This run uses the IHP SG13G2 PDK with a modified .lib file. The gates' delay, capacitance and power values were changed, so the results differ from those of the original IHP SG13G2. The other PDK files (.lef, .gds, wire RC) are unchanged.

==> config.mk <==
export PLATFORM = ihp-sg13g2
export DESIGN_NAME = uv_bus_arb
export DESIGN_NICKNAME = d
export VERILOG_FILES = /design/src/rtl/uv_bus_arb.sv
export SDC_FILE = /design/constraint.sdc
export NUM_CORES = 1
export LEC_CHECK = 0
export BUFFER_PORTS_ARGS = -buffer_cell sg13g2_buf_2
export CAP_MARGIN = 5
export CORE_MARGIN = 17
export CORE_UTILIZATION = 28
export CTS_BUF_LIST = sg13g2_buf_2
export DETAILED_ROUTE_END_ITERATION = 7
export LIB_FILES = /design/modified/sg13g2_stdcell_typ_1p20V_25C.lib
export PLACE_DENSITY = 0.76
export SKIP_CTS_REPAIR_TIMING = 1
export SYNTH_ARGS = -nofsm -noshare
export SYNTH_HDL_FRONTEND = slang
export SYNTH_SLANG_ARGS = --single-unit
export TNS_END_PERCENT = 5
==> constraint.sdc <==
create_clock -name clk -period 0.8 [get_ports clk]
set_input_delay 0.2 -clock clk [delete_from_list [all_inputs] [get_ports clk]]
set_output_delay 0.2 -clock clk [all_outputs]
set_load 0.05 [all_outputs]
==> src/rtl/uv_bus_arb.sv <==
// uv_bus_arb: round-robin arbiter sharing one bus slave port among NUM masters.
// One transaction is outstanding at a time: grant, forward the request, route
// the single response back, then re-arbitrate from IDLE.
//
// state   | meaning
// ST_IDLE | no grant held; pick the next requester starting at r_ptr
// ST_REQ  | granted master's request forwarded to the slave until handshake
// ST_RSP  | slave response routed to the granted master until handshake
module uv_bus_arb #(
  parameter int NUM  = 2,
  parameter int ALEN = 12,
  parameter int DLEN = 32,
  parameter int MLEN = DLEN / 8,
  parameter int IDW  = 3
) (
  input  logic                 clk,
  input  logic                 rst_n,
  input  logic [NUM-1:0]       mst_req_vld,
  output logic [NUM-1:0]       mst_req_rdy,
  input  logic [NUM-1:0]       mst_req_read,
  input  logic [NUM*ALEN-1:0]  mst_req_addr,
  input  logic [NUM*MLEN-1:0]  mst_req_mask,
  input  logic [NUM*DLEN-1:0]  mst_req_data,
  output logic [NUM-1:0]       mst_rsp_vld,
  input  logic [NUM-1:0]       mst_rsp_rdy,
  output logic [1:0]           mst_rsp_excp,
  output logic [DLEN-1:0]      mst_rsp_data,
  output logic                 slv_req_vld,
  input  logic                 slv_req_rdy,
  output logic                 slv_req_read,
  output logic [ALEN-1:0]      slv_req_addr,
  output logic [MLEN-1:0]      slv_req_mask,
  output logic [DLEN-1:0]      slv_req_data,
  input  logic                 slv_rsp_vld,
  output logic                 slv_rsp_rdy,
  input  logic [1:0]           slv_rsp_excp,
  input  logic [DLEN-1:0]      slv_rsp_data,
  output logic                 arb_busy,
  output logic [IDW-1:0]       arb_gnt
);

  typedef enum logic [1:0] {
    ST_IDLE = 2'd0,
    ST_REQ  = 2'd1,
    ST_RSP  = 2'd2
  } state_t;

  state_t         r_state;
  state_t         w_state_nxt;
  logic [IDW-1:0] r_gnt;
  logic [IDW-1:0] r_ptr;
  logic [IDW-1:0] w_gnt_nxt;
  logic [IDW-1:0] w_ptr_nxt;
  logic [IDW-1:0] w_pick;
  logic           w_any;

  logic            w_sel_vld;
  logic            w_sel_read;
  logic [ALEN-1:0] w_sel_addr;
  logic [MLEN-1:0] w_sel_mask;
  logic [DLEN-1:0] w_sel_data;
  logic            w_sel_rsp_rdy;

  // Round-robin pick: first requester at or above r_ptr, else first below it.
  always_comb begin
    w_any  = 1'b0;
    w_pick = '0;
    for (int i = 0; i < NUM; i++) begin
      if (!w_any && mst_req_vld[i] && (IDW'(i) >= r_ptr)) begin
        w_any  = 1'b1;
        w_pick = IDW'(i);
      end
    end
    for (int i = 0; i < NUM; i++) begin
      if (!w_any && mst_req_vld[i] && (IDW'(i) < r_ptr)) begin
        w_any  = 1'b1;
        w_pick = IDW'(i);
      end
    end
  end

  // Select the granted master's request fields and response ready.
  always_comb begin
    w_sel_vld     = 1'b0;
    w_sel_read    = 1'b0;
    w_sel_addr    = '0;
    w_sel_mask    = '0;
    w_sel_data    = '0;
    w_sel_rsp_rdy = 1'b0;
    for (int i = 0; i < NUM; i++) begin
      if (r_gnt == IDW'(i)) begin
        w_sel_vld     = mst_req_vld[i];
        w_sel_read    = mst_req_read[i];
        w_sel_addr    = mst_req_addr[i*ALEN +: ALEN];
        w_sel_mask    = mst_req_mask[i*MLEN +: MLEN];
        w_sel_data    = mst_req_data[i*DLEN +: DLEN];
        w_sel_rsp_rdy = mst_rsp_rdy[i];
      end
    end
  end

  // Next-state, grant and pointer update.
  always_comb begin
    w_state_nxt = r_state;
    w_gnt_nxt   = r_gnt;
    w_ptr_nxt   = r_ptr;
    case (r_state)
      ST_IDLE: begin
        if (w_any) begin
          w_state_nxt = ST_REQ;
          w_gnt_nxt   = w_pick;
        end
      end
      ST_REQ: begin
        if (w_sel_vld && slv_req_rdy) begin
          w_state_nxt = ST_RSP;
          w_ptr_nxt   = (r_gnt == IDW'(NUM - 1)) ? '0 : r_gnt + IDW'(1);
        end else if (!w_sel_vld) begin
          // requester withdrew before handshake: drop the grant, keep the pointer
          w_state_nxt = ST_IDLE;
        end
      end
      ST_RSP: begin
        if (slv_rsp_vld && w_sel_rsp_rdy) begin
          w_state_nxt = ST_IDLE;
        end
      end
      default: w_state_nxt = ST_IDLE;
    endcase
  end

  // State, grant and pointer registers.
  always_ff @(posedge clk or negedge rst_n) begin
    if (!rst_n) begin
      r_state <= ST_IDLE;
      r_gnt   <= '0;
      r_ptr   <= '0;
    end else begin
      r_state <= w_state_nxt;
      r_gnt   <= w_gnt_nxt;
      r_ptr   <= w_ptr_nxt;
    end
  end

  // Bus routing; payloads are zero outside the state that uses them.
  always_comb begin
    mst_req_rdy  = '0;
    mst_rsp_vld  = '0;
    mst_rsp_excp = '0;
    mst_rsp_data = '0;
    slv_req_vld  = 1'b0;
    slv_req_read = 1'b0;
    slv_req_addr = '0;
    slv_req_mask = '0;
    slv_req_data = '0;
    slv_rsp_rdy  = 1'b0;
    case (r_state)
      ST_REQ: begin
        slv_req_vld  = w_sel_vld;
        slv_req_read = w_sel_read;
        slv_req_addr = w_sel_addr;
        slv_req_mask = w_sel_mask;
        slv_req_data = w_sel_data;
        for (int i = 0; i < NUM; i++) begin
          if (r_gnt == IDW'(i)) mst_req_rdy[i] = slv_req_rdy;
        end
      end
      ST_RSP: begin
        slv_rsp_rdy  = w_sel_rsp_rdy;
        mst_rsp_excp = slv_rsp_excp;
        mst_rsp_data = slv_rsp_data;
        for (int i = 0; i < NUM; i++) begin
          if (r_gnt == IDW'(i)) mst_rsp_vld[i] = slv_rsp_vld;
        end
      end
      default: ;
    endcase
  end

  assign arb_busy = (r_state != ST_IDLE);
  assign arb_gnt  = r_gnt;

endmodule

==> ihp-sg13g2_excerpts/config.mk <==
# Excerpt of ihp-sg13g2/config.mk
# The design's config.mk overrides what is set with ?=.
export DONT_USE_CELLS += \
sg13g2_lgcp_1 \
sg13g2_sighold \
sg13g2_slgcp_1 \
sg13g2_dfrbp_2
export MIN_ROUTING_LAYER    ?= Metal2
export MAX_ROUTING_LAYER    ?= Metal5
==> ihp-sg13g2_excerpts/tech.lef <==
# Excerpt of ihp-sg13g2/lef/sg13g2_tech.lef
LAYER Metal2
  TYPE ROUTING ;
  DIRECTION VERTICAL ;
  PITCH 0.48 ;
  WIDTH 0.20 ;
END Metal2
LAYER Metal3
  TYPE ROUTING ;
  DIRECTION HORIZONTAL ;
  PITCH 0.42 ;
  WIDTH 0.20 ;
END Metal3
LAYER Metal4
  TYPE ROUTING ;
  DIRECTION VERTICAL ;
  PITCH 0.48 ;
  WIDTH 0.20 ;
END Metal4
LAYER Metal5
  TYPE ROUTING ;
  DIRECTION HORIZONTAL ;
  PITCH 0.42 ;
  WIDTH 0.20 ;
END Metal5
# Excerpt of ihp-sg13g2/lef/sg13g2_stdcell.lef
SITE CoreSite
  CLASS CORE ;
  SIZE 0.48 BY 3.78 ;
END CoreSite
==> ihp-sg13g2_excerpts/setRC.tcl <==
# Excerpt of ihp-sg13g2/setRC.tcl
# Resistance in kohm and capacitance in pF, per um of wire. Final timing uses extracted values instead.
set_layer_rc -layer Metal2 -resistance 2.53519E-03 -capacitance 1.69121E-04
set_layer_rc -layer Metal3 -resistance 1.54329E-03 -capacitance 1.82832E-04
set_layer_rc -layer Metal4 -resistance 6.31424E-04 -capacitance 1.66454E-04
set_layer_rc -layer Metal5 -resistance 6.84051E-04 -capacitance 8.57431E-05
set_wire_rc -signal -resistance 2.07259E-03 -capacitance 1.73072E-04
set_wire_rc -clock -resistance 2.48603E-03 -capacitance 1.44812E-04
==> ihp-sg13g2_excerpts/modified/cells.lib <==
/* modified .lib (not the original values) */
/* Excerpt of the modified library that the flow read. It holds, for a selection of cell families,
   the type with the most total area after synthesis (run 1). Some cells of the worst setup path
   after synthesis (run 1) are included. Delay tables are given for some arcs of that path, cut to
   the rows and columns near its slews and loads. Further tables are examples, with their first few
   index points only. Other cells, attributes and tables are omitted. */
/* /design/modified/sg13g2_stdcell_typ_1p20V_25C.lib (modified) */
library (sg13g2_stdcell_typ_1p20V_25C) {
  delay_model : table_lookup;
  capacitive_load_unit (1,pf);
  leakage_power_unit : "1pW";
  time_unit : "1ns";
  voltage_unit : "1V";
  input_threshold_pct_fall : 50;
  input_threshold_pct_rise : 50;
  nom_voltage : 1.2;
  output_threshold_pct_fall : 50;
  output_threshold_pct_rise : 50;
  slew_lower_threshold_pct_fall : 20;
  slew_lower_threshold_pct_rise : 20;
  slew_upper_threshold_pct_fall : 80;
  slew_upper_threshold_pct_rise : 80;
  power_lut_template (POWER_7x7ds1) {
    variable_1 : input_transition_time;
    variable_2 : total_output_net_capacitance;
  }
  lu_table_template (TIMING_DELAY_7x7ds1) {
    variable_1 : input_net_transition;
    variable_2 : total_output_net_capacitance;
  }
  cell (sg13g2_a21oi_1) {
    area : 9.072;
    cell_leakage_power : 111.043;
    pin (Y) {
      direction : "output";
      function : "!((A1*A2)+B1)";
      max_capacitance : 0.3;
      timing () {
        related_pin : "A1";
        timing_sense : negative_unate;
        timing_type : combinational;
        cell_rise (TIMING_DELAY_7x7ds1) {
          index_1 ("0.0186, 0.0966, 0.174");
          index_2 ("0.001, 0.0234");
          values ( \
            "0.0347135, 0.13224", \
            "0.0537594, 0.15626", \
            "0.0641851, 0.176454" \
          );
        }
      }
      internal_power () {
        related_pin : "B1";
        rise_power (POWER_7x7ds1) {
          index_1 ("0.0186, 0.0966, 0.174");
          index_2 ("0.001, 0.0234, 0.039");
          values ( \
            "0.00295441, 0.00354387, 0.00348949", \
            "0.0028761, 0.00321601, 0.00327929", \
            "0.00307897, 0.00311517, 0.00319356" \
          );
        }
      }
    }
    pin (A1) {
      direction : "input";
      capacitance : 0.00295364;
    }
    pin (A2) {
      direction : "input";
      capacitance : 0.0029885;
    }
    pin (B1) {
      direction : "input";
      capacitance : 0.00282072;
    }
  }
  cell (sg13g2_and2_1) {
    area : 9.072;
    cell_leakage_power : 170.636;
    pin (X) {
      direction : "output";
      function : "(A*B)";
      max_capacitance : 0.3;
      timing () {
        related_pin : "A";
        timing_sense : positive_unate;
        timing_type : combinational;
        cell_rise (TIMING_DELAY_7x7ds1) {
          index_1 ("0.0186, 0.0966, 0.174");
          index_2 ("0.001, 0.0234");
          values ( \
            "0.0424304, 0.0864525", \
            "0.0630318, 0.107677", \
            "0.076551, 0.121725" \
          );
        }
      }
      internal_power () {
        related_pin : "B";
        rise_power (POWER_7x7ds1) {
          index_1 ("0.0186, 0.0966, 0.174");
          index_2 ("0.001, 0.0234, 0.039");
          values ( \
            "0.00762843, 0.00802133, 0.00802362", \
            "0.00738776, 0.00773947, 0.00783351", \
            "0.00734391, 0.0076371, 0.00767103" \
          );
        }
      }
    }
    pin (A) {
      direction : "input";
      capacitance : 0.00239001;
    }
    pin (B) {
      direction : "input";
      capacitance : 0.00238395;
    }
  }
  cell (sg13g2_buf_1) {
    area : 7.2576;
    cell_leakage_power : 97.079;
    pin (X) {
      direction : "output";
      function : "A";
      max_capacitance : 0.3;
    }
    pin (A) {
      direction : "input";
      capacitance : 0.00160701;
    }
  }
  cell (sg13g2_buf_2) {
    area : 9.072;
    pin (X) {
      direction : "output";
      function : "A";
      max_capacitance : 0.6;
      timing () {
        related_pin : "A";
        timing_sense : positive_unate;
        timing_type : combinational;
        cell_fall (TIMING_DELAY_7x7ds1) {
          index_1 ("0.0186, 0.0966, 0.174");
          index_2 ("0.001, 0.0468");
          values ( \
            "0.0463963, 0.0931517", \
            "0.0739698, 0.121713", \
            "0.0920983, 0.141289" \
          );
        }
      }
    }
    pin (A) {
      direction : "input";
      capacitance : 0.00185967;
    }
  }
  cell (sg13g2_buf_4) {
    area : 14.5152;
    pin (X) {
      direction : "output";
      function : "A";
      max_capacitance : 1.2;
      timing () {
        related_pin : "A";
        timing_sense : positive_unate;
        timing_type : combinational;
        cell_rise (TIMING_DELAY_7x7ds1) {
          index_1 ("0.0966, 0.174, 0.3294, 0.6408");
          index_2 ("0.001, 0.0936, 0.156");
          values ( \
            "0.0855471, 0.143909, 0.177192", \
            "0.107972, 0.168214, 0.201368", \
            "0.141372, 0.205692, 0.238007", \
            "0.190302, 0.261149, 0.294254" \
          );
        }
      }
    }
    pin (A) {
      direction : "input";
      capacitance : 0.00262853;
    }
  }
  cell (sg13g2_dfrbpq_1) {
    area : 48.9888;
    cell_leakage_power : 556.462;
    pin (Q) {
      direction : "output";
      function : "IQ";
      max_capacitance : 0.3;
      timing () {
        related_pin : "CLK";
        timing_sense : non_unate;
        timing_type : rising_edge;
        cell_rise (TIMING_DELAY_7x7ds1) {
          index_1 ("0.0186, 0.0966");
          index_2 ("0.039, 0.0648, 0.108");
          values ( \
            "0.241034, 0.306435, 0.415218", \
            "0.275852, 0.340928, 0.449783" \
          );
        }
      }
    }
    pin (CLK) {
      direction : "input";
      capacitance : 0.00207726;
    }
    pin (D) {
      direction : "input";
      capacitance : 0.00106471;
    }
    pin (RESET_B) {
      direction : "input";
      capacitance : 0.00381499;
    }
    ff (IQ,IQN) {
      clear : "RESET_B'";
      clocked_on : "CLK";
      next_state : "D";
    }
  }
  cell (sg13g2_inv_1) {
    area : 5.4432;
    cell_leakage_power : 76.2339;
    pin (Y) {
      direction : "output";
      function : "!(A)";
      max_capacitance : 0.3;
    }
    pin (A) {
      direction : "input";
      capacitance : 0.00212191;
    }
  }
  cell (sg13g2_inv_2) {
    area : 7.2576;
    pin (Y) {
      direction : "output";
      function : "!(A)";
      max_capacitance : 0.6;
      timing () {
        related_pin : "A";
        timing_sense : negative_unate;
        timing_type : combinational;
        cell_fall (TIMING_DELAY_7x7ds1) {
          index_1 ("0.0186, 0.0966");
          index_2 ("0.001, 0.0468");
          values ( \
            "0.018687, 0.0774003", \
            "0.0369555, 0.126629" \
          );
        }
      }
    }
    pin (A) {
      direction : "input";
      capacitance : 0.00419941;
    }
  }
  cell (sg13g2_mux2_1) {
    area : 18.144;
    cell_leakage_power : 472.971;
    pin (X) {
      direction : "output";
      function : "(!S*A0)+(S*A1)";
      max_capacitance : 0.3;
      timing () {
        related_pin : "A0";
        timing_sense : positive_unate;
        timing_type : combinational;
        cell_rise (TIMING_DELAY_7x7ds1) {
          index_1 ("0.0186, 0.0966, 0.174");
          index_2 ("0.001, 0.0234, 0.039");
          values ( \
            "0.0777625, 0.147273, 0.190965", \
            "0.112718, 0.182556, 0.226343", \
            "0.136505, 0.207222, 0.25115" \
          );
        }
      }
    }
    pin (A0) {
      direction : "input";
      capacitance : 0.00291958;
    }
    pin (A1) {
      direction : "input";
      capacitance : 0.00302884;
    }
    pin (S) {
      direction : "input";
      capacitance : 0.00530283;
    }
  }
  cell (sg13g2_nand2_1) {
    area : 7.2576;
    cell_leakage_power : 124.306;
    pin (Y) {
      direction : "output";
      function : "!(A*B)";
      max_capacitance : 0.3;
      timing () {
        related_pin : "A";
        timing_sense : negative_unate;
        timing_type : combinational;
        cell_rise (TIMING_DELAY_7x7ds1) {
          index_1 ("0.0186, 0.0966");
          index_2 ("0.001, 0.0234, 0.039");
          values ( \
            "0.0156754, 0.0599336, 0.0897662", \
            "0.0301569, 0.089364, 0.120261" \
          );
        }
      }
      internal_power () {
        related_pin : "B";
        rise_power (POWER_7x7ds1) {
          index_1 ("0.0186, 0.0966");
          index_2 ("0.001, 0.0234, 0.039");
          values ( \
            "0.0022826, 0.00245524, 0.00242636", \
            "0.00210409, 0.00229595, 0.00230203" \
          );
        }
      }
    }
    pin (A) {
      direction : "input";
      capacitance : 0.00213559;
    }
    pin (B) {
      direction : "input";
      capacitance : 0.00220381;
    }
  }
  cell (sg13g2_nor2b_1) {
    area : 9.072;
    cell_leakage_power : 216.228;
    pin (Y) {
      direction : "output";
      function : "!(A+!B_N)";
      max_capacitance : 0.3;
    }
    pin (A) {
      direction : "input";
      capacitance : 0.00274807;
    }
    pin (B_N) {
      direction : "input";
      capacitance : 0.00212997;
    }
  }
  cell (sg13g2_nor3_1) {
    area : 9.072;
    pin (Y) {
      direction : "output";
      function : "!(A+B+C)";
      max_capacitance : 0.3;
      timing () {
        related_pin : "A";
        timing_sense : negative_unate;
        timing_type : combinational;
        cell_rise (TIMING_DELAY_7x7ds1) {
          index_1 ("0.0186, 0.0966");
          index_2 ("0.039, 0.0648");
          values ( \
            "0.412142, 0.637529", \
            "0.439952, 0.666129" \
          );
        }
      }
    }
    pin (A) {
      direction : "input";
      capacitance : 0.00283032;
    }
    pin (B) {
      direction : "input";
      capacitance : 0.00284092;
    }
    pin (C) {
      direction : "input";
      capacitance : 0.00272483;
    }
  }
  cell (sg13g2_o21ai_1) {
    area : 9.072;
    cell_leakage_power : 230.485;
    pin (Y) {
      direction : "output";
      function : "!((A1+A2)*B1)";
      max_capacitance : 0.3;
      timing () {
        related_pin : "A1";
        timing_sense : negative_unate;
        timing_type : combinational;
        cell_rise (TIMING_DELAY_7x7ds1) {
          index_1 ("0.0186, 0.0966");
          index_2 ("0.001, 0.0234");
          values ( \
            "0.0721888, 0.241517", \
            "0.102976, 0.276515" \
          );
        }
      }
    }
    pin (A1) {
      direction : "input";
      capacitance : 0.00343898;
    }
    pin (A2) {
      direction : "input";
      capacitance : 0.00340741;
    }
    pin (B1) {
      direction : "input";
      capacitance : 0.00327382;
    }
  }
  cell (sg13g2_or2_1) {
    area : 9.072;
    cell_leakage_power : 128.682;
    pin (X) {
      direction : "output";
      function : "(A+B)";
      max_capacitance : 0.3;
      timing () {
        related_pin : "A";
        timing_sense : positive_unate;
        timing_type : combinational;
        cell_rise (TIMING_DELAY_7x7ds1) {
          index_1 ("0.0186, 0.0966");
          index_2 ("0.001, 0.0234, 0.039");
          values ( \
            "0.035511, 0.0770748, 0.104438", \
            "0.0589242, 0.100818, 0.128214" \
          );
        }
      }
    }
    pin (A) {
      direction : "input";
      capacitance : 0.0021725;
    }
    pin (B) {
      direction : "input";
      capacitance : 0.00202147;
    }
  }
  cell (sg13g2_tielo) {
    area : 7.2576;
    cell_leakage_power : 83.8796;
    pin (L_LO) {
      direction : "output";
      function : "0";
    }
  }
}
(results with the modified .lib)
# Cells and area after synthesis (run 1), for the excerpt's cell types
# synth_cell_usage
cell,count,area_um2
nand2_1,100,725.8
a21oi_1,51,462.7
and2_1,37,335.7
dfrbpq_1,4,196.0
buf_1,17,123.4
mux2_1,3,54.4
buf_2,5,45.4
nor2b_1,3,27.2
o21ai_1,3,27.2
nor3_1,2,18.1
inv_1,3,16.3
buf_4,1,14.5
or2_1,1,9.1
inv_2,1,7.3
tielo,1,7.3
types not in the excerpt (5),6,56.2
all cells,238,2126.4

# Slew, load and delay along the worst setup path after synthesis (run 1)
# OpenSTA, ideal clock, no wires.
# synth_path_start
kind,register -> output
launch_clk_at_ns,0.0000
# synth_path_arcs
cell,arc,edges,input_slew_ns,output_load_pF,cell_delay_ns,t_out_ns
dfrbpq_1,CLK -> Q,rise -> rise,0.0000,0.0581,0.2812,0.2812
buf_4,A -> X,rise -> rise,0.2204,0.0256,0.1343,0.4155
inv_2,A -> Y,rise -> fall,0.0387,0.0153,0.0442,0.4596
buf_2,A -> X,fall -> fall,0.0350,0.0236,0.0753,0.5349
nor3_1,A -> Y,fall -> rise,0.0370,0.0500,0.5149,1.0498
# synth_path_end
arrival_ns,1.0498
required_time_ns,0.6000
setup_slack_ns,-0.4498

(results with the modified .lib)
==> impl_metrics.yaml, run 1 <==
clocking:
  cts_root_buf: "buf_2"
  worst_setup_hold_path_clk_slew_ps: 30
  clock_tree_from_tritoncts: "built"
  cts-buffers-inserted: 3
  cts_htree_levels: 1
  cts.sinks: 4
  ctsLongestPathBuffers: 2
  worstSkewPairLatency_ps: 100
sta:
  maxSlewViolCount: 0
  timing.final.crit_share_pct: 112
  fin_ws_ps: -92.2
  fin_worst_skew_ps: 8.00
  rsz0062_at_grt: "true"
  finalHoldViolCount: 0
  fanout_violations: 0
  max-slew-margin-rel_pct: 94.3
  worstMarginPinSlew_ps: 144
  finish_stage_setup_viols: 86
  finalWorstPathRequiredPeriod_ps: 892
  max_freq_mhz: 1120
placement:
  io_buffers: 230
  finalWeightedCongestion: 0.636
  place_worst_setup_slack_ps: 3.27
  dp.final_hpwl_mm: 10.5
logic_synthesis:
  synthesis.yosys.warnings: 1
  synth.top_cells.by_area: "nand2_1 (34%), a21oi_1 (22%), and2_1 (16%)"
  syn_avg_cell_area_um2: 8.93
  synthCells: 238
  synth-seq-area-share_pct: 9.22
  synth.distinct_cells: 20
  netlist_area_um2: 2130
  synth_top_area_share_pct: 34.1
  synth_top_flop_cell: "dfrbpq_1"
  synthDominantAreaCellType: "nand2_1"
  postSynthRegisterBits: 4
setup_path:
  path_max_fanout: 6
  critical_path_arrival_ps: 690
  timing.reg2reg.worst_path_depth: 4
  cp-start-kind: "flop"
  regToRegSetupSlack_ps: -10
  timing.critical_path.required_ps: 600
  cp_cell_sequence: "nor2b_2, buf_2, buf_8, and2_1, buf_8"
  max_stage_delay_ps: 180
  crit_path_frequent_cell: "buf_8"
  timing.setup.critical_path_class: "flop to output pin"
  worstReg2RegStart: "r_state[0]"
  endpoint: "mst_rsp_data[21]"
  critical_path.reg2reg.endpoint: "r_ptr[0]"
  cpMaxStageDelayCell: "dfrbpq_1"
  critical_path.startpoint: "r_state[1]"
  critical_path.endpoint_type: "output pin"
floorplanning:
  core_um2: 7190
  initial_core_util_pct: 29.6
  core.rowCount: 22
  n_tap_cell: 0
  io-pin-count: 233
  die_height_um: 121
  dieArea_um2: 14700
  die_w_um: 121
final_layout:
  area_delta_synth_final_pct: 194
  finalNetCount: 643
  final_common_cell: "buf_2"
  fraction_of_final_layout_cells_with_drive_strength_greater_than_1_pct: 63.3
  most-common-layout-cells: "buf_2 (161), buf_8 (98), nand2_1 (96), and2_1 (37), a21oi_2 (34)"
  n_antenna_cell: 0
grt:
  grt_pass1_wl_mm: 16.1
  number_of_antenna_violations_at_the_first_check_in_global_routing: 0
  track_usage_pct: 9.93
  grt_start_max_net_pins: 9
  grt_overflow_total: 0
  first_global_vias: 2401
power:
  design_power_total_mw: 11.4
  static_leakage_nw: 176
  pwr_density_cell_nw_per_um2: 1830
  maximum_ir_drop_on_the_vdd_rail_mv: 33.2
routing:
  drc: 0
  detail_route.first_pass.iterations: 4
  metal3_wirelength_mm: 7.26
  wire_length_the_detailed_router_placed_on_metal2_mm: 7.86
  wl_per_cell_um: 31.5
  metal4_wirelength_um: 638
  routed-via-count: 2741
  detail-route-antenna-nets: 0
  avgViaCountPerCell: 5.46
  drt_first_iter_violations: 201
  postRouteWirelength_mm: 15.8
job:
  maxCapViolCount: 0
worst_hold_path:
  hold_class: "input port to flop"
status:
  outcome: "complete, but fails checks"
  violated_checks: "negative setup slack"
per-layer routing:
layer   GRT usage [%]  share of wire, %  up-vias
Metal4              0               4.0        4
Metal1              -                 -     1286
Metal2           22.0                50     1323
Metal3           18.1                46      128
Metal5              0              0.27        -
how the worst min path moves through the flow:
stage	startpoint	end	slack [ps]	depth (start not counted)
after floorplan	r_state[1]	r_state[0]	220	1
after global placement	r_state[1]	r_state[0]	280	2
after detailed placement	r_state[1]	r_state[0]	280	2
after CTS	mst_req_vld[0]	arb_gnt[0]	220	2
after global routing	mst_req_vld[0]	arb_gnt[0]	230	2
final	mst_req_vld[0]	arb_gnt[0]	230	2
area by class of cell:
cell class,instances,area (µm²)
fill,225,940
timing repair buffer,282,4030
multi-input combinational,206,1940
sequential,4,200
clock buffer,4,36.3
tie,2,14.5
inverter,4,27.2
logic make-up after synthesis:
logic type / Yosys count / synth area share (%)
and+or+nand+nor: 148 / 54.6
other: 1 / 0.341
AOI/OAI and AO/OA: 55 / 23.5
muxes: 3 / 2.56
buffers and inverters: 27 / 9.73
DFF: 4 / 9.22
where the power goes:
group          switching [mW]  internal [mW]  total (mW)
clock                  0.0524          0.136       0.188
sequential             0.0654          0.342       0.407
combinational            4.91           5.90        10.8
per-stage QoR:
stage,TNS (ps),std cells,cell area (µm²),hold slack (ps),util (%)
2_1_floorplan,-6080,239,2170,225,-
3_3_place_gp,0,495,4450,277,61.9
3_5_place_dp,0,495,4450,280,61.9
4_1_cts,-7520,499,4480,219,62.4
5_1_grt,-8130,502,6250,228,86.9
6_report,-4370,502,6250,229,86.9
flip-flops by register name, indices dropped and copies added (netlist names):
| register | flops |
|---|---|
| r_state | 2 |
| r_ptr | 1 |
| arb_gnt | 1 |
synth_stat cells (all sizes together) (2+ instances only):
cell / n
a21oi: 51
and2: 37
o21ai: 3
inv: 4
nand2: 100
buf: 23
dfrbpq: 4
nor2b: 3
nor2: 2
nor3: 2
mux2: 3
worst max-delay path: cells and delay by family (launching register included):
family,cells,cell delay [ps]
DFF,1,180
buffers and inverters,3,210
and+or+nand+nor,2,190
(Power assumes the default switching activity.)
==> run 2, diff against run 1 <==
- CORE_UTILIZATION: 28 -> 31
- PLACE_DENSITY: 0.76 -> 0.8
- clock period: 0.8 -> 0.9 ns (I/O delays scaled with it)
(results with the modified .lib)
==> run 2 against run 1 <==
  * The run still ends with negative setup slack unresolved
  * Core utilization up 3.4 points
  * Cell area down 5.8%
  * Sequential power down 14%
  * Non-clock buffer count down 9
  * Final cell count down 1.8%
  * Total power down 17%
  * Critical endpoint is now mst_rsp_vld[1]
==> impl_metrics.yaml, run 2 (synthesized netlist as in run 1, its figures left out) <==
clocking:
  cts_root_buf: "buf_2"
  worstSkewPairLatency_ps: 100
  cts-buffers-inserted: 3
  worst_setup_hold_path_clk_slew_ps: 30
  ctsLongestPathBuffers: 2
  cts.sinks: 4
  clock_tree_from_tritoncts: "built"
  cts_htree_levels: 1
routing:
  postRouteWirelength_mm: 16.3
  metal3_wirelength_mm: 7.10
  metal4_wirelength_mm: 1.41
  routed-via-count: 2796
  avgViaCountPerCell: 5.67
  detail_route.first_pass.iterations: 6
  wire_length_the_detailed_router_placed_on_metal2_mm: 7.78
  drc: 0
  top_signal_layer_used: "Metal5"
  detail-route-antenna-nets: 0
  wl_per_cell_um: 33.2
  drt_first_iter_violations: 233
floorplanning:
  die_height_um: 117
  die_w_um: 117
  initial_core_util_pct: 32.6
  n_tap_cell: 0
  io-pin-count: 233
  core.rowCount: 21
  dieArea_um2: 13600
  core_um2: 6520
job:
  maxCapViolCount: 0
worst_hold_path:
  min_from: "mst_req_vld[0]"
  hold_class: "input port to flop"
  worstHoldPathCells: 2
  whs_endpoint: "arb_gnt[0]"
final_layout:
  post-route-cell-area_um2: 5880
  largest_reg_flops: 2
  fraction_of_final_layout_cells_with_drive_strength_greater_than_1_pct: 61.7
  most-common-layout-cells: "buf_2 (159), nand2_1 (98), buf_8 (74), and2_1 (37)"
  n_antenna_cell: 0
  layout.filler_cells: 188
  area_delta_synth_final_pct: 177
  stdcell_count: 493
  finalNetCount: 634
  regMostFlops: "r_state"
  multiInputGateArea_um2: 1920
  finalCoreUtilization_pct: 90.3
  final_common_cell: "buf_2"
  seqCellArea_um2: 200
grt:
  grt_start_max_net_pins: 9
  number_of_antenna_violations_at_the_first_check_in_global_routing: 0
  first_global_vias: 2390
  track_usage_pct: 11.1
  grt_pass1_wl_mm: 16.8
  grt_overflow_total: 0
sta:
  fanout_violations: 0
  fin_hold_ws_ps: 245
  fin_worst_skew_ps: 4.89
  fin_ws_ps: -23.4
  fin_tns_setup_ps: -119
  finalWorstPathRequiredPeriod_ps: 923
  rsz0062_at_grt: "true"
  max-slew-margin-rel_pct: 95.5
  worstMarginPinSlew_ps: 112
  max_freq_mhz: 1080
  timing.final.crit_share_pct: 103
  finalHoldViolCount: 0
  maxSlewViolCount: 0
  finish_stage_setup_viols: 13
status:
  outcome: "complete, but fails checks"
  violated_checks: "negative setup slack"
placement:
  place_area_um2: 4380
  finalWeightedCongestion: 0.691
  place_worst_setup_slack_ps: 50.1
  io_buffers: 230
  dp.final_hpwl_mm: 10.8
  place_inst: 488
setup_path:
  path_max_fanout: 7
  timing.setup.critical_path_class: "flop to output pin"
  timing.reg2reg.worst_path_depth: 4
  critical_path.reg2reg.endpoint: "r_ptr[0]"
  critical_path.endpoint_type: "output pin"
  timing.critical_path.required_ps: 670
  regToRegSetupSlack_ps: 110
  cp-start-kind: "flop"
  critical_path_arrival_ps: 700
  worstReg2RegStart: "r_state[0]"
power:
  pwr_density_cell_nw_per_um2: 1610
  static_leakage_nw: 138
  design_power_total_mw: 9.44
  maximum_ir_drop_on_the_vdd_rail_mv: 17.7
-- run 2: changes by cell type in the layout (fill, tap and decap cells not counted), sizes merged --
cell  change
buf       -9
-- run 2: layout make-up --
cell class / instances / share of cell area [%]
tie: 2 / 0.247
sequential: 4 / 3.39
timing repair buffer: 273 / 62.7
multi-input combinational: 206 / 32.6
inverter: 4 / 0.463
clock buffer: 4 / 0.617
-- run 2: routing by layer --
metal / track usage [%] / vias to the layer above
Metal5: 0 / -
Metal4: 0 / 6
Metal1: - / 1266
Metal2: 25.1 / 1300
Metal3: 19.8 / 224
-- run 2: worst max path at each step --
stage	start	end	slack (ps)
finish	r_state[1]	mst_rsp_vld[1]	-20
global route	r_state[1]	mst_rsp_vld[1]	-60
CTS	r_state[0]	slv_req_data[29]	-70
detailed placement	r_state[0]	slv_req_data[27]	50
global placement	r_state[0]	slv_req_mask[1]	50
floorplan	arb_gnt[0]	mst_req_rdy[1]	-50
-- run 2: worst max-delay path: stages, from the launching register on --
cell,delay [ps]
dfrbpq_2,170
nor2b_2,110
buf_8,70
buf_8,50
nand2_2,50
nor2_2,70
buf_8,80
-- run 2: where the power goes --
| part | switching, mW | total (mW) | internal (mW) |
|---|---|---|---|
| combinational | 4.29 | 8.93 | 4.64 |
| clock | 0.0428 | 0.164 | 0.121 |
| sequential | 0.0488 | 0.352 | 0.303 |
==> run 3, diff against run 2 <==
- GPL_TIMING_DRIVEN: not set -> 0
(results with the modified .lib)
==> run 3 against run 2 <==
  * The flow now stops in 5_1_grt
  * Synthesized cell count is the same
  * Synthesized area unchanged
==> impl_metrics.yaml, run 3 <==
logic_synthesis:
  synthesis.yosys.warnings: 1
  synthDominantAreaCellType: "nand2_1"
  synth_top_flop_cell: "dfrbpq_1"
  postSynthRegisterBits: 4
  synth.distinct_cells: 20
  netlist_area_um2: 2130
  synth-seq-area-share_pct: 9.22
  most_instantiated_library_cell_after_synthesis: "nand2_1"
  synthCells: 238
  netlist_top_cells_count: "nand2_1 (100), a21oi_1 (51), and2_1 (37), buf_1 (17), buf_2 (5)"
  syn_avg_cell_area_um2: 8.93
  synth_top_area_share_pct: 34.1
  synth.top_cells.by_area: "nand2_1 (34%), a21oi_1 (22%), and2_1 (16%)"
floorplanning:
  die_w_um: 117
  initial_core_util_pct: 32.6
  die_height_um: 117
  core.rowCount: 21
  io-pin-count: 233
clocking:
  cts_root_buf: "buf_2"
  cts_htree_levels: 1
  cts.sinks: 4
  ctsLongestPathBuffers: 2
  cts-buffers-inserted: 3
status:
  outcome: "aborted with a tool error"
  last-stage-reached: "5_1_grt"
  error_line: "[ERROR DPL-0038] Utilization greater than 100%, impossible to legalize"
placement:
  finalWeightedCongestion: 0.696
  place_area_um2: 4390
  dp.final_hpwl_mm: 10.9
  io_buffers: 230
  place_inst: 489
grt:
  grt_start_max_net_pins: 9
sta:
  worst_endpoint: "slv_rsp_rdy"
  worst_endpoint_kind: "primary output"
==> run 3: cells by family after synthesis <==
logic type      Yosys count  share of synthesized area (%)
flops                     4                           9.22
simple gates            148                           54.6
mux                       3                           2.56
compound gates           55                           23.5
other cells               1                          0.341
buf+inv                  27                           9.73
==> run 3: metrics by stage <==
step / util (%) / setup WS (ps) / TNS, ps
after floorplan: - / -54.9 / -2580
after global placement: 65.1 / -1.13 / -1.13
after CTS: 67.9 / -292 / -19730
after detailed placement: 67.4 / -184 / -10350
==> run 4, diff against run 3 <==
- CORE_UTILIZATION: 31 -> 24
- CTS_BUF_LIST: sg13g2_buf_2 -> not set
- PLACE_DENSITY: 0.8 -> not set
- PLACE_DENSITY_LB_ADDON: not set -> 0.15
(results with the modified .lib)
==> run 4 against run 3 <==
  * The flow now finishes, with violations (negative setup slack)
==> impl_metrics.yaml, run 4 (synthesized netlist as in run 1, its figures left out) <==
placement:
  dp.final_hpwl_mm: 10.7
  place_inst: 489
  place_area_um2: 4390
  io_buffers: 230
  finalWeightedCongestion: 0.670
floorplanning:
  dieArea_um2: 16400
  initial_core_util_pct: 25.0
  die_height_um: 128
  core_um2: 8490
  io-pin-count: 233
  n_tap_cell: 0
  die_w_um: 128
  core.rowCount: 24
clocking:
  ctsLongestPathBuffers: 2
  worstSkewPairLatency_ps: 110
  cts_root_buf: "buf_4"
  cts_htree_levels: 1
  cts-buffers-inserted: 3
  clock_tree_from_tritoncts: "built"
  cts.sinks: 4
  worst_setup_hold_path_clk_slew_ps: 20
worst_hold_path:
  min_from: "r_state[1]"
  hold_class: "flop to flop"
setup_path:
  endpoint: "mst_req_rdy[0]"
  critical_path.endpoint_type: "output pin"
  critical_path_arrival_ps: 750
  timing.setup.critical_path_class: "flop to output pin"
  critical_path.startpoint: "r_state[1]"
  timing.critical_path.required_ps: 670
  regToRegSetupSlack_ps: 210
  timing.reg2reg.worst_path_depth: 5
  worstReg2RegStart: "arb_gnt[0]"
  path_max_fanout: 8
  critical_path.reg2reg.endpoint: "r_state[1]"
  cp-start-kind: "flop"
routing:
  detail_route.first_pass.iterations: 4
  detail-route-antenna-nets: 0
  postRouteWirelength_mm: 17.0
  routed-via-count: 2698
  drt_first_iter_violations: 188
  wl_per_cell_um: 34.0
  drc: 0
  avgViaCountPerCell: 5.40
sta:
  finalHoldViolCount: 0
  max-slew-margin-rel_pct: 95.1
  max_freq_mhz: 1030
  worstMarginPinSlew_ps: 123
  finalWorstPathRequiredPeriod_ps: 975
  fanout_violations: 0
  timing.final.crit_share_pct: 108
  finish_stage_setup_viols: 75
  maxSlewViolCount: 0
  rsz0062_at_grt: "true"
  fin_worst_skew_ps: 1.59
  fin_ws_ps: -74.5
grt:
  number_of_antenna_violations_at_the_first_check_in_global_routing: 0
  grt_pass1_wl_mm: 16.8
  grt_start_max_net_pins: 9
  grt_overflow_total: 0
  first_global_vias: 2375
  track_usage_pct: 9.24
status:
  violated_checks: "negative setup slack"
  outcome: "complete, but fails checks"
final_layout:
  area_delta_synth_final_pct: 233
  finalNetCount: 641
  largest_reg_flops: 2
  most-common-layout-cells: "buf_2 (147), buf_8 (109), nand2_1 (56), a21oi_2 (49), nand2_2 (44)"
  post-route-cell-area_um2: 7070
  final_common_cell: "buf_2"
  n_antenna_cell: 0
  fraction_of_final_layout_cells_with_drive_strength_greater_than_1_pct: 75.0
  finalCoreUtilization_pct: 83.3
  regMostFlops: "r_state"
  stdcell_count: 500
job:
  maxCapViolCount: 0
power:
  design_power_total_mw: 12.3
  static_leakage_nw: 235
  pwr_density_cell_nw_per_um2: 1740
  maximum_ir_drop_on_the_vdd_rail_mv: 22.9
[run 4: routing by layer]
layer / GRT usage (%) / routed length (µm) / up-vias
Metal5: 0 / 0 / -
Metal2: 21.2 / 9140 / 1299
Metal3: 16.3 / 7130 / 112
Metal4: 0 / 733 / 0
Metal1: - / - / 1287
[run 4: how the worst min path moves through the flow]
| stage | endpoint | cells past startpoint |
|---|---|---|
| CTS | arb_gnt[0] | 2 |
| detailed placement | r_state[0] | 1 |
| finish | r_state[0] | 1 |
| global placement | r_state[0] | 1 |
| floorplan | r_state[0] | 1 |
| global route | arb_gnt[0] | 2 |
[run 4: layout make-up]
cell class,instances,area [µm²]
buffer,23,450
clock buffer,4,50.8
fill,291,1420
inverter,4,50.8
multi-input combinational,206,2160
sequential,4,201
tie,2,14.5
timing repair buffer,257,4140
[run 4: report_power, final]
part,switching [mW],internal (mW)
Combinational,4.76,6.97
Clock,0.0373,0.186
Sequential,0.0550,0.307
Total,4.85,7.46
[run 4: worst max-delay path, cell delays in order, from the launching register on]
cell	delay, ps
dfrbpq_2	180
nand2b_1	70
buf_8	70
buf_8	60
buf_16	60
nor3_2	110
buf_8	90
[run 4: through the flow]
stage                     TNS [ps]  hold WS (ps)  setup WS (ps)
after floorplan              -2580           225          -54.9
after global placement        -355           260          -21.1
after detailed placement    -12910           253           -232
after CTS                   -23380           236           -354
after global routing         -5250           245           -117
final                        -2250           237          -74.5
